===== src/rtl/modulo_varredura_matriz.sv =====
// rtl/modulo_varredura_matriz.sv - row-scan controller for the 5x7 LED hour-tens display
module modulo_varredura_matriz #(
  parameter int DIV       = 4,
  parameter int BLANK_CYC = 1
) (
  input  logic        clk,
  input  logic        reset,
  input  logic        enable,
  input  logic        load,
  input  logic [1:0]  HH_in,
  input  logic [34:0] cl_in,
  output logic [1:0]  HH,
  output logic [6:0]  linha,
  output logic [4:0]  coluna,
  output logic        frame_done
);

  localparam int MAXC = (DIV > BLANK_CYC) ? DIV : BLANK_CYC;
  localparam int CW   = (MAXC > 1) ? $clog2(MAXC) : 1;
  localparam logic [CW-1:0] DIV_LAST   = CW'(DIV - 1);
  localparam logic [CW-1:0] BLANK_LAST = CW'((BLANK_CYC > 0) ? BLANK_CYC - 1 : 0);

  typedef enum logic [1:0] {IDLE, SYNC, DRIVE, BLANK} state_t;

  state_t        state, state_nx;
  logic [2:0]    r, r_nx;
  logic [CW-1:0] cnt, cnt_nx;
  logic [1:0]    pend;
  logic          pend_valid;
  logic          row_start;

  always_comb begin
    state_nx = state;
    r_nx     = r;
    cnt_nx   = cnt;
    if (!enable) begin
      state_nx = IDLE;
      r_nx     = 3'd0;
      cnt_nx   = '0;
    end else begin
      case (state)
        IDLE: begin
          state_nx = SYNC;
          r_nx     = 3'd0;
          cnt_nx   = '0;
        end
        SYNC: begin
          state_nx = DRIVE;
          r_nx     = 3'd0;
          cnt_nx   = '0;
        end
        DRIVE: begin
          if (cnt == DIV_LAST) begin
            cnt_nx = '0;
            if (BLANK_CYC > 0) begin
              state_nx = BLANK;
            end else if (r == 3'd6) begin
              state_nx = SYNC;
              r_nx     = 3'd0;
            end else begin
              state_nx = DRIVE;
              r_nx     = r + 3'd1;
            end
          end else begin
            cnt_nx = cnt + 1'b1;
          end
        end
        BLANK: begin
          if (cnt == BLANK_LAST) begin
            cnt_nx = '0;
            if (r == 3'd6) begin
              state_nx = SYNC;
              r_nx     = 3'd0;
            end else begin
              state_nx = DRIVE;
              r_nx     = r + 3'd1;
            end
          end else begin
            cnt_nx = cnt + 1'b1;
          end
        end
        default: begin
          state_nx = IDLE;
          r_nx     = 3'd0;
          cnt_nx   = '0;
        end
      endcase
    end
  end

  // A new row begins on any DRIVE entry, including DRIVE->DRIVE when BLANK_CYC=0
  assign row_start = (state_nx == DRIVE) && ((state != DRIVE) || (cnt == DIV_LAST));

  always_ff @(posedge clk) begin
    if (reset) begin
      state      <= IDLE;
      r          <= 3'd0;
      cnt        <= '0;
      HH         <= 2'b00;
      pend       <= 2'b00;
      pend_valid <= 1'b0;
      linha      <= 7'b1111111;
      coluna     <= 5'b00000;
      frame_done <= 1'b0;
    end else begin
      state      <= state_nx;
      r          <= r_nx;
      cnt        <= cnt_nx;
      frame_done <= (state_nx == SYNC) && (state != IDLE);

      // The digit only moves on SYNC entry so a frame never mixes two digits
      if (state_nx == SYNC) begin
        pend_valid <= 1'b0;
        if (load) begin
          HH <= HH_in;
        end else if (pend_valid) begin
          HH <= pend;
        end
      end else if (load) begin
        pend       <= HH_in;
        pend_valid <= 1'b1;
      end

      if (row_start) begin
        linha  <= ~(7'b0000001 << r_nx);
        coluna <= cl_in[5*r_nx +: 5];
      end else if (state_nx != DRIVE) begin
        linha  <= 7'b1111111;
        coluna <= 5'b00000;
      end
    end
  end

endmodule


===== config.mk =====
export PLATFORM = asap7
export DESIGN_NAME = modulo_varredura_matriz
export DESIGN_NICKNAME = d
export VERILOG_FILES = /design/src/rtl/modulo_varredura_matriz.sv
export SDC_FILE = /design/constraint.sdc
export NUM_CORES = 1
export LEC_CHECK = 0
export BUFFER_PORTS_ARGS = -buffer_cell BUFx2_ASAP7_75t_R
export CORE_ASPECT_RATIO = 1.4
export CORE_UTILIZATION = 25
export CORNER = BC
export CTS_CLUSTER_SIZE = 20
export DETAILED_ROUTE_END_ITERATION = 10
export PLACE_DENSITY = 0.56
export RECOVER_POWER = 50
export SLEW_MARGIN = 10
export SYNTH_ARGS = -nofsm -noshare
export SYNTH_HDL_FRONTEND = slang
export SYNTH_SLANG_ARGS = --single-unit
export TNS_END_PERCENT = 100

===== constraint.sdc =====
# times in ps, capacitances in fF
create_clock -name clk -period 500 [get_ports clk]
set_clock_uncertainty 15 [all_clocks]
set_input_delay 50 -clock clk [delete_from_list [all_inputs] [get_ports clk]]
set_output_delay 50 -clock clk [all_outputs]
set_load 1 [all_outputs]

# Yosys cells after proc, flatten, opt, wreduce, memory -nomap -nowiden
# Cells that the tools add are included.
# word_totals
output_inout_bits	15
word_cells	57
reg_bits	25
in_bits	41
# classes
n_eq_ne	9
n_reduce_logical	13
mux	18
n_mul	1
bitwise_logic	3
n_shift	2
addsub	2
# op_table
cell	n
indexed part select 35 x 7 -> 5 bit	1
2-to-1 mux 2 bit	8
2-to-1 mux 7 bit	2
2-to-1 mux 5 bit	2
2-to-1 mux 3 bit	3
== test 2 bit, second input constant	4
one-hot mux 2 bit (4 select lines)	1
inverter 7 bit	1
<< shifter 1 x 3 -> 7 bit, first input constant	1
multiplier 3 x 3 -> 6 bit, first input constant	1
one-hot mux 2 bit (3 select lines)	1
one-hot mux 3 bit (2 select lines)	1
nonzero test 2 bit	3
OR reduction 2 bit	3
== test 2 x 1 -> 1 bit, second input constant	2
logical NOT 2 bit	2
inequality test 2 bit, second input constant	2
AND reduction 2 bit	2
adder 3 x 1 -> 3 bit, second input constant	1
== test 3 bit, second input constant	1
adder 2 x 1 -> 2 bit, second input constant	1
logical AND 1 bit	2
inverter 1 bit	2
logical OR 1 bit	1

# Logic depth before layout (Yosys ltp)
# Gate-level depths: netlist of the first run.
# depth
depth_word	8
depth_mapped	8
depth_no_buf	6

# Worst setup path after synthesis of the first run
# No wires, ideal clock.
# synth_path
path_type	flip-flop to flip-flop
start	register cnt[1]
end	register coluna[0]
setup_time_ps	15.2
stages_incl_launch_ff	7
setup_slack_ps	269.6
arrival_time_ps	200.2
cell_sequence	DFFHQNx1 > NAND2x2 > OA31x2 > AND3x2 > AND4x2 > AO22x2 > OA31x2
# synth_via
elab_chain_cells	7
elab_cells_between_ends	17
# synth_lines
item	line	text
start: declaration	27	logic [CW-1:0] cnt, cnt_nx;
start signal: assignment	108	cnt <= cnt_nx;
logical NOT 2 bit or == test 2 bit (tied branches)	69, 53, 92	
2-to-1 mux 3 bit, or another cell as far along	69	if (cnt == BLANK_LAST) begin
one-hot mux 3 bit (2 select lines) or one-hot mux 2 bit (4 select lines) (tied branches)	41	case (state)
2-to-1 mux 3 bit or 2-to-1 mux 2 bit (tied branches)	36	if (!enable) begin
multiplier 3 x 3 -> 6 bit or == test 2 bit (tied branches)	126, 92	
indexed part select 35 x 7 -> 5 bit or logical AND 1 bit (tied branches)	126, 92	
2-to-1 mux 5 bit or nonzero test 2 bit (tied branches)	n/a	
end signal: assignment	126	coluna <= cl_in[5*r_nx +: 5];
end: declaration	14	output logic [4:0] coluna,
# Parallel ways exist; a longest one is shown, timed or not.
# A chain may end at the register's enable or synchronous reset.

# Worst setup path after layout of the first run
# layout_path
start	register state[0]
end	register coluna[0]
# layout_via
elab_chain_cells	7
elab_cells_between_ends	20
# layout_lines
item	line	text
start: declaration	25	state_t state, state_nx;
start signal: assignment	106	state <= state_nx;
== test 2 x 1 -> 1 bit or logical NOT 2 bit (tied branches)	41	
OR reduction 2 bit (no source line)	n/a	
one-hot mux 3 bit (2 select lines)	41	
2-to-1 mux 3 bit	36	
multiplier 3 x 3 -> 6 bit	126	
indexed part select 35 x 7 -> 5 bit	126	
2-to-1 mux 5 bit	124	if (row_start) begin
# Parallel ways exist; a longest one is shown, timed or not.

==> flow_summary.toml, run 1 <==
[route]
post-route-drc-count = 0
routed_wl_um = 527
wl_m2_um = 186
first_pass_iters = 4
vias = 1874
wl_m4_um = 29
ant_nets = 0
routedWlPerCell_um = 1.61
vias_per_cell = 5.73
wl_m3_um = 259
drt-initial-drc-count = 34

[global_route]
grt_pass1_vias = 1923
grt_first_pass_wirelength_um = 861
grt_max_degree = 17
grt_overflow = 0
track_usage_pct = 4.63

[yosys]
ys_types = 34
synth_seq_cells = 25
avgSynthCellArea_um2 = 0.127
syn_area_um2 = 24.5
syn_inst = 193
yosys_warnings = 1
syn-num-nets = 234
ys_seq_area_share_pct = 29.8

[placed_design]
dpl.hpwl_um = 440
place_congestion = 0.528
port_buffers = 55
dp_slack_ps = 234

[timing]
relSlewSlack_pct = 70.7
clock.fmax_mhz = 3760
hold_viol = 0
setup_slack_ps = 234
fin_setup_tns_ps = 0
min_period_ps = 266
rsz0062_at_grt = "no"
setup_viol = 0
worst_pin_slew_ps = 93.9
slew_viol_final = 0
period_share_pct = 53.2

[setup_path]
worstSetupStartpointType = "flip-flop"
crit_fanout = 15
critPathCaptureType = "flip-flop"
criticalPathCategory = "reg2reg"
required_ps = 518
cp.arrival_ps = 284

[finish]
final_common_cell = "BUFx2"
layout_common_cells = "BUFx2, DFFHQNx1, INVx1"
n_antenna_cell = 0
areaGrowthSynthToFinish_pct = 23.2
drive_gt1_share_pct = 49.0
nets = 283

[cts]
cts_buffer_depth = 2
cts_setup_buffers = 0
ctsResizeCount = 0
root_buffer = "BUFx4"
htree_levels = 1
worst_setup_hold_path_clk_slew_ps = 19
numCtsBuffers = 3
hold_buffers = 0
worstSkewPairLatency_ps = 41
clock_sinks = 25
cts_tree = "done"

[die]
start_util_pct = 25.3
io_pins = 56
die_h_um = 13.7
row_count = 43
die_x_um = 10.4
dieArea_um2 = 142
core_um2 = 96.5

[pwr]
leakagePower_uw = 0.0185
power_density_nw_per_um2 = 4810
irDropWorstVdd_mv = 1.06

[job]
drv_cap = 0

[outcome]
outcome = "complete, no violations"

[min_path]
hold_path_class = "in2reg"
-- flip-flops by register name, summed over array words and instances, names as in the netlist --
name and cells:
HH 2, frame_done 1, r 3, linha 7
pend 2, state 2, cnt 2, pend_valid 1
coluna 5
-- cell usage after synthesis (all sizes together) --
master  number  area (um2)
AND2        21        1.84
AND3         5       0.452
AND4        10        1.04
AO21        19        1.68
AO211        4       0.933
AO22         1       0.146
AO221        1       0.146
AO32         6       0.700
AOI21        7       0.816
AOI211       2       0.350
BUF         11        1.14
DFFHQN      25        7.29
INV         23        1.04
NAND2       16        1.46
NAND3        2       0.452
NOR2         5       0.437
OA21         7       0.714
OA211       13        1.52
OA31         6        1.31
OAI21        1       0.117
OAI22        1       0.146
OR2          1      0.0875
OR3          2       0.175
OR4          1       0.102
OR5          2       0.233
XOR2         1       0.160
-- routing by layer --
layer | vias up | global-route usage, % | share of wire [%]
M1 | 785 | - | -
M2 | 947 | 8.74 | 35
M3 | 95 | 9.44 | 49
M4 | 47 | 0.844 | 5.5
M5 | 0 | 3.61 | 9.7
M6 | 0 | 0 | 0
M7 | - | 0 | 0
-- critical path, stage by stage, from the launching register on --
cell and delay, ps:
DFFHQNx1 64, INVx1 29, OA211x2 38, NAND3x2 29, AND4x2 39, AO22x2 18, OA31x2 21
-- area by class of cell --
class	count	area, um2
fillers	505	66.4
multi-input cells	134	14.9
flip-flops and latches	25	7.29
repair buffers	55	4.01
well taps	86	2.51
inverters	23	1.02
clock buffers	4	0.379
-- power breakdown --
group,internal [uW],switching [uW],leakage (uW)
sequential,77.8,2.38,0.00381
clock,17.1,22.5,0.000272
combinational,13.7,11.5,0.0144
-- path summary, 6_finish.rpt --
| path | startpoint | end | slack, ps | cells past startpoint |
|---|---|---|---|---|
| worst max-delay path | state[0]$_SDFF_PP0_ | coluna[0]$_SDFFE_PP0P_ | 234 | 6 |
| worst min-delay path | reset | HH[0]$_SDFFE_PP0P_ | 12 | 2 |
| worst max register to register | state[0]$_SDFF_PP0_ | coluna[0]$_SDFFE_PP0P_ | 234 | 6 |
| worst min register to register | HH[0]$_SDFFE_PP0P_ | HH[0]$_SDFFE_PP0P_ | 25 | 1 |
-- cell families (layout without fill, tap and decap cells) --
group | Yosys count | in the layout | synth area share (%)
AOI/OAI and AO/OA | 68 | 68 | 35.0
buffers and inverters | 34 | 82 | 8.88
and+or+nand+nor | 65 | 65 | 25.6
xor gates and xnor gates | 1 | 1 | 0.656
DFF | 25 | 25 | 29.8
-- metrics by stage --
| stage | instances | total power [uW] | hold WS [ps] | utilization [%] | instance area, um2 |
|---|---|---|---|---|---|
| after floorplan | 193 | 99.6 | 24.0 | - | 24.5 |
| after global placement | 323 | 108 | 25.4 | 30.9 | 29.8 |
| after detailed placement | 323 | 109 | 25.5 | 30.9 | 29.8 |
| after CTS | 327 | 146 | 11.8 | 31.3 | 30.2 |
| after global routing | 327 | 149 | 11.8 | 31.2 | 30.2 |
| final | 327 | 145 | 11.6 | 31.2 | 30.2 |
Power figures use the tool's default switching activity.
==> inputs of run 2 (changes only) <==
==> constraint.sdc (replaced) <==
# times in ps, capacitances in fF
create_clock -name clk -period 260 [get_ports clk]
set_clock_uncertainty 15 [all_clocks]
set_input_delay 26 -clock clk [delete_from_list [all_inputs] [get_ports clk]]
set_output_delay 26 -clock clk [all_outputs]
set_load 1 [all_outputs]
==> run 2 against run 1 <==
  * The run now ends with hold timing unresolved
  * Sequential power is 91% higher
  * Via count grew 5.3%
  * Hold slack worse by 12 ps
  * Combinational power grew 120%
  * Critical path type unchanged
  * Largest power group unchanged
==> flow_summary.toml, run 2 (synthesis gave the netlist of run 1 again) <==
[setup_path]
required_ps = 279
critPathCaptureType = "flip-flop"
criticalPathCategory = "reg2reg"
reg2reg_to = "coluna[0]$_SDFFE_PP0P_"
rr_worst_depth = 6
reg2reg_from = "cnt[1]$_SDFF_PP0_"
crit_path_start = "cnt[1]$_SDFF_PP0_"
cp-endpoint = "coluna[0]$_SDFFE_PP0P_"
reg2reg_setup_slack_ps = 19
crit_fanout = 11
cp.arrival_ps = 260
worstSetupStartpointType = "flip-flop"

[placed_design]
port_buffers = 55
place_congestion = 0.553
dpl.hpwl_um = 475

[cts]
worst_setup_hold_path_clk_slew_ps = 23
cts_buffer_depth = 2
numCtsBuffers = 3
root_buffer = "BUFx4"
htree_levels = 1
clock_sinks = 25
cts_tree = "done"
worstSkewPairLatency_ps = 42
cts_setup_buffers = 0
ctsResizeCount = 0

[outcome]
violations = "hold timing"
outcome = "finished, violations left"

[die]
row_count = 43
dieArea_um2 = 142
io_pins = 56
die_h_um = 13.7
start_util_pct = 25.3
core_um2 = 96.5
die_x_um = 10.4

[finish]
drive_gt1_share_pct = 53.3
layout_common_cells = "BUFx2, DFFHQNx1, INVx1, AND2x2, AO21x1"
areaGrowthSynthToFinish_pct = 30.7
largest_register_ffs = 7
largest_register = "linha"
top_regs = "linha x7, coluna x5, r x3"
nets = 301
n_antenna_cell = 0
final_common_cell = "BUFx2"

[route]
wl_m3_um = 276
vias_per_cell = 5.72
post-route-drc-count = 0
wl_m4_um = 25
ant_nets = 0
drt-initial-drc-count = 39
vias = 1974
wl_m2_um = 203
first_pass_iters = 3
routedWlPerCell_um = 1.63
routed_wl_um = 564

[timing]
relSlewSlack_pct = 69.7
hold_ws_ps = -0.226
fin_setup_tns_ps = 0
slew_viol_final = 0
rsz0062_at_grt = "no"
hold_viol = 1
min_period_ps = 241
clock.fmax_mhz = 4140
period_share_pct = 92.8
worst_pin_slew_ps = 96.9
setup_viol = 0

[global_route]
grt_first_pass_wirelength_um = 906
grt_overflow = 0
grt_max_degree = 17
grt_pass1_vias = 1998
track_usage_pct = 4.89

[pwr]
leakagePower_uw = 0.0201
power_density_nw_per_um2 = 10600
irDropWorstVdd_mv = 3.44

[min_path]
worstHoldPathCells = 3
hold_path_class = "in2reg"

[job]
drv_cap = 0
## run 2: cell count changes in the layout (fill, tap and decap cells not counted)
cell     delta
BUFx24      +1
BUFx2      +12
INVx2       +1
NAND2x1     -1
NAND2x2     +1
BUFx3       +5
INVx1       -1
## run 2: critical path: stages, from the launching register on
cell	delay (ps)
DFFHQNx1	57
NAND2x2	22
OAI21x1	21
NAND3x1	43
AND3x1	31
AO32x1	22
OA31x2	20
## run 2: worst min-delay path by stage
stage                        from              endpoint  slack [ps]
6_report                    reset   state[0]$_SDFF_PP0_        -0.2
5_1_grt                  HH_in[0]  pend[0]$_SDFFE_PP0P_       0.004
4_1_cts                  HH_in[1]  pend[1]$_SDFFE_PP0P_         0.6
3_5_place_dp   HH[0]$_SDFFE_PP0P_    HH[0]$_SDFFE_PP0P_          26
2_1_floorplan            HH_in[0]  pend[0]$_SDFFE_PP0P_          22
3_3_place_gp   HH[1]$_SDFFE_PP0P_    HH[1]$_SDFFE_PP0P_          25
## run 2: area by class of cell
| class | instances | area (um2) |
|---|---|---|
| clock buffer | 4 | 0.744 |
| fill | 487 | 64.6 |
| inverter | 23 | 1.04 |
| multi-input combinational | 134 | 15.0 |
| sequential | 25 | 7.29 |
| tap | 86 | 2.51 |
| timing repair buffer | 73 | 5.39 |
## run 2: report_power, final
group	total, uW	switching [uW]	internal (uW)
Sequential	153	4.10	149
Combinational	55.5	24.5	31.0
Clock	129	49.7	78.9
## run 2: what timing repair did
item | in CTS | in global routing
hold buffers | 12 | 0
setup endpoints to repair | 0 | 0
endpoints found under the hold margin | 13 | 0
## run 2: per-layer routing
layer / share of wire [%] / vias up / global-route usage (%)
M7: 0 / - / 0
M6: 0 / 0 / 0
M5: 10 / 0 / 3.61
M4: 4.4 / 47 / 0.760
M3: 49 / 92 / 10.1
M2: 36 / 1013 / 9.37
M1: - / 822 / -
## run 2: per-stage QoR
| stage | setup slack [ps] | std cells | cell area, um2 | utilization (%) | power, uW |
|---|---|---|---|---|---|
| final | 18.7 | 345 | 32.0 | 33.1 | 338 |
| after floorplan | 29.6 | 193 | 24.5 | - | 192 |
| after global routing | 7.94 | 345 | 32.0 | 33.1 | 345 |
| after detailed placement | 17.5 | 329 | 30.4 | 31.5 | 211 |
| after global placement | 21.4 | 329 | 30.4 | 31.5 | 211 |
| after CTS | 19.9 | 345 | 32.0 | 33.1 | 339 |
==> inputs of run 3 (changes only) <==
--- a/config.mk
+++ b/config.mk
@@ -5,13 +5,14 @@
 export SDC_FILE = /design/constraint.sdc
 export NUM_CORES = 1
 export LEC_CHECK = 0
+export ABC_AREA = 1
 export BUFFER_PORTS_ARGS = -buffer_cell BUFx2_ASAP7_75t_R
 export CORE_ASPECT_RATIO = 1.4
 export CORE_UTILIZATION = 25
 export CORNER = BC
 export CTS_CLUSTER_SIZE = 20
 export DETAILED_ROUTE_END_ITERATION = 10
-export PLACE_DENSITY = 0.56
+export PLACE_DENSITY = 0.55
 export RECOVER_POWER = 50
 export SLEW_MARGIN = 10
 export SYNTH_ARGS = -nofsm -noshare
==> run 3 against run 2 <==
  * The run now ends clean
  * Hold slack improved by 0.49 ps
  * Clock-buffer cell count did not move
  * Setup slack got worse by 5.0 ps
  * Combinational power rose by 13%
  * Routed wire length rose by 0.71%
  * Utilization fell by 0.96 points
  * First-iteration DRC count fell by 5.1%
==> flow_summary.toml, run 3 <==
[finish]
largest_register = "linha"
fin_util_pct = 32.2
drive_gt1_share_pct = 38.0
layout_common_cells = "BUFx2, INVx1, AOI21x1"
fillers = 588
top_regs = "linha x7, coluna x5, r x3"
n_antenna_cell = 0
largest_register_ffs = 7
seq_area_um2 = 7.29
areaGrowthSynthToFinish_pct = 26.5
fin_area_um2 = 35.6
nets = 355
multi_input_comb_area_um2 = 17.6
final_common_cell = "BUFx2"

[setup_path]
reg2reg_from = "r[2]$_SDFF_PP0_"
worstSetupStartpointType = "flip-flop"
rr_worst_depth = 9
reg2reg_to = "coluna[1]$_SDFFE_PP0P_"
crit_fanout = 21
cp.arrival_ps = 265
required_ps = 279
criticalPathCategory = "reg2reg"
critPathCaptureType = "flip-flop"
reg2reg_setup_slack_ps = 14

[yosys]
synth_flop_cell = "DFFHQNx1"
ys_async_sr_fraction_pct = 0
yosysTopAreaCell = "DFFHQNx1"
synthTopCellsByCount = "INVx1, AOI21x1, DFFHQNx1"
syn-num-nets = 288
synth_seq_cells = 25
syn_inst = 247
avgSynthCellArea_um2 = 0.114
synth_top_area_share_pct = 25.9
ys_seq_area_share_pct = 25.9
synth.most_common_cell = "INVx1"
synthTopCellsByArea = "DFFHQNx1, AOI21x1, OAI21x1"
ys_types = 27
syn_area_um2 = 28.1
yosys_warnings = 1

[min_path]
worstHoldPathCells = 5
hold_path_class = "in2reg"
min_from = "cl_in[25]"
hold_end = "coluna[0]$_SDFFE_PP0P_"

[placed_design]
port_buffers = 55
dpl-instance-area_um2 = 34.4
dpl.hpwl_um = 483
place_congestion = 0.561
dp_slack_ps = 21.7

[die]
io_pins = 56
start_util_pct = 25.4
row_count = 46
die_h_um = 14.6
dieArea_um2 = 160
die_x_um = 11.0
core_um2 = 111

[global_route]
grt_first_pass_wirelength_um = 949
grt_max_degree = 22
grt_pass1_vias = 2139
track_usage_pct = 4.54
grt_overflow = 0

[timing]
hold_ws_ps = 0.266
hold_viol = 0
setup_viol = 0
min_period_ps = 246
setup_slack_ps = 13.7
period_share_pct = 94.7
worst_pin_slew_ps = 60.6
slew_viol_final = 0
clock.fmax_mhz = 4060
rsz0062_at_grt = "no"
fin_setup_tns_ps = 0
relSlewSlack_pct = 81.1

[route]
vias = 2063
routedWlPerCell_um = 1.40
drt-initial-drc-count = 37
first_pass_iters = 4
post-route-drc-count = 0
ant_nets = 0
vias_per_cell = 5.09
routed_wl_um = 568

[cts]
cts_setup_buffers = 0
htree_levels = 1
worstSkewPairLatency_ps = 40
numCtsBuffers = 3
worst_setup_hold_path_clk_slew_ps = 20
root_buffer = "BUFx4"
cts_buffer_depth = 2
clock_sinks = 25
cts_tree = "done"

[pwr]
power_density_nw_per_um2 = 8270
leakagePower_uw = 0.0215
irDropWorstVdd_mv = 2.25

[job]
drv_cap = 0

[outcome]
outcome = "complete, no violations"
run 3: worst max-delay path by stage:
stage / cells after the start / end / start
2_1_floorplan: 10 / coluna[3]$_SDFFE_PP0P_ / cnt[1]$_SDFF_PP0_
3_3_place_gp: 8 / coluna[4]$_SDFFE_PP0P_ / r[2]$_SDFF_PP0_
3_5_place_dp: 10 / linha[1]$_SDFFE_PP1P_ / state[1]$_SDFF_PP0_
4_1_cts: 10 / coluna[1]$_SDFFE_PP0P_ / state[1]$_SDFF_PP0_
5_1_grt: 10 / coluna[2]$_SDFFE_PP0P_ / state[1]$_SDFF_PP0_
6_report: 9 / coluna[1]$_SDFFE_PP0P_ / r[2]$_SDFF_PP0_
run 3: area by class of cell:
class	count	share of cell area (%)
multi-input combinational	167	49.4
sequential	25	20.5
timing repair buffer	75	15.6
tap	92	7.54
inverter	42	5.82
clock buffer	4	1.07
run 3: what timing repair did:
action / CTS / global route
hold endpoints to repair: 11 / 0
hold buffers: 12 / 0
gates resized for setup: 0 / 0
run 3: where the power goes:
group          total, uW  switching, uW  internal, uW
combinational       62.9           31.6          31.2
sequential           153           3.70           149
clock               78.7           45.8          32.9
run 3: logic make-up after synthesis:
| group | count (synthesis) | synth area share [%] |
|---|---|---|
| buffers and inverters | 55 | 11.6 |
| AND/OR/NAND/NOR | 88 | 32.1 |
| AO/OA/AOI/OAI | 79 | 30.4 |
| flip-flops | 25 | 25.9 |
run 3: stage by stage:
step | cells | total power, uW
floorplan | 247 | 199
global placement | 389 | 219
detailed placement | 389 | 219
CTS | 405 | 297
global route | 405 | 302
finish | 405 | 294
run 3: per-layer routing:
layer  part of all wire [%]  vias up  wire [um]  track usage [%]
M7                        0        -          0                0
M6                        0        0          0                0
M5                      3.7        0         21             1.58
M4                      7.2       18         41             1.68
M3                       48       81        271             9.19
M2                       41     1039        233             9.55
M1                        -      925          -                -
run 3: worst max-delay path: stages, from the launching register on:
cell and delay, ps:
DFFHQNx1 61, NOR3x1 32, OAI21x1 21, BUFx3 31, AO21x1 22, OAI21x1 9, NOR2x1 10, NOR2x1 9
BUFx2 14, AOI21x1 8
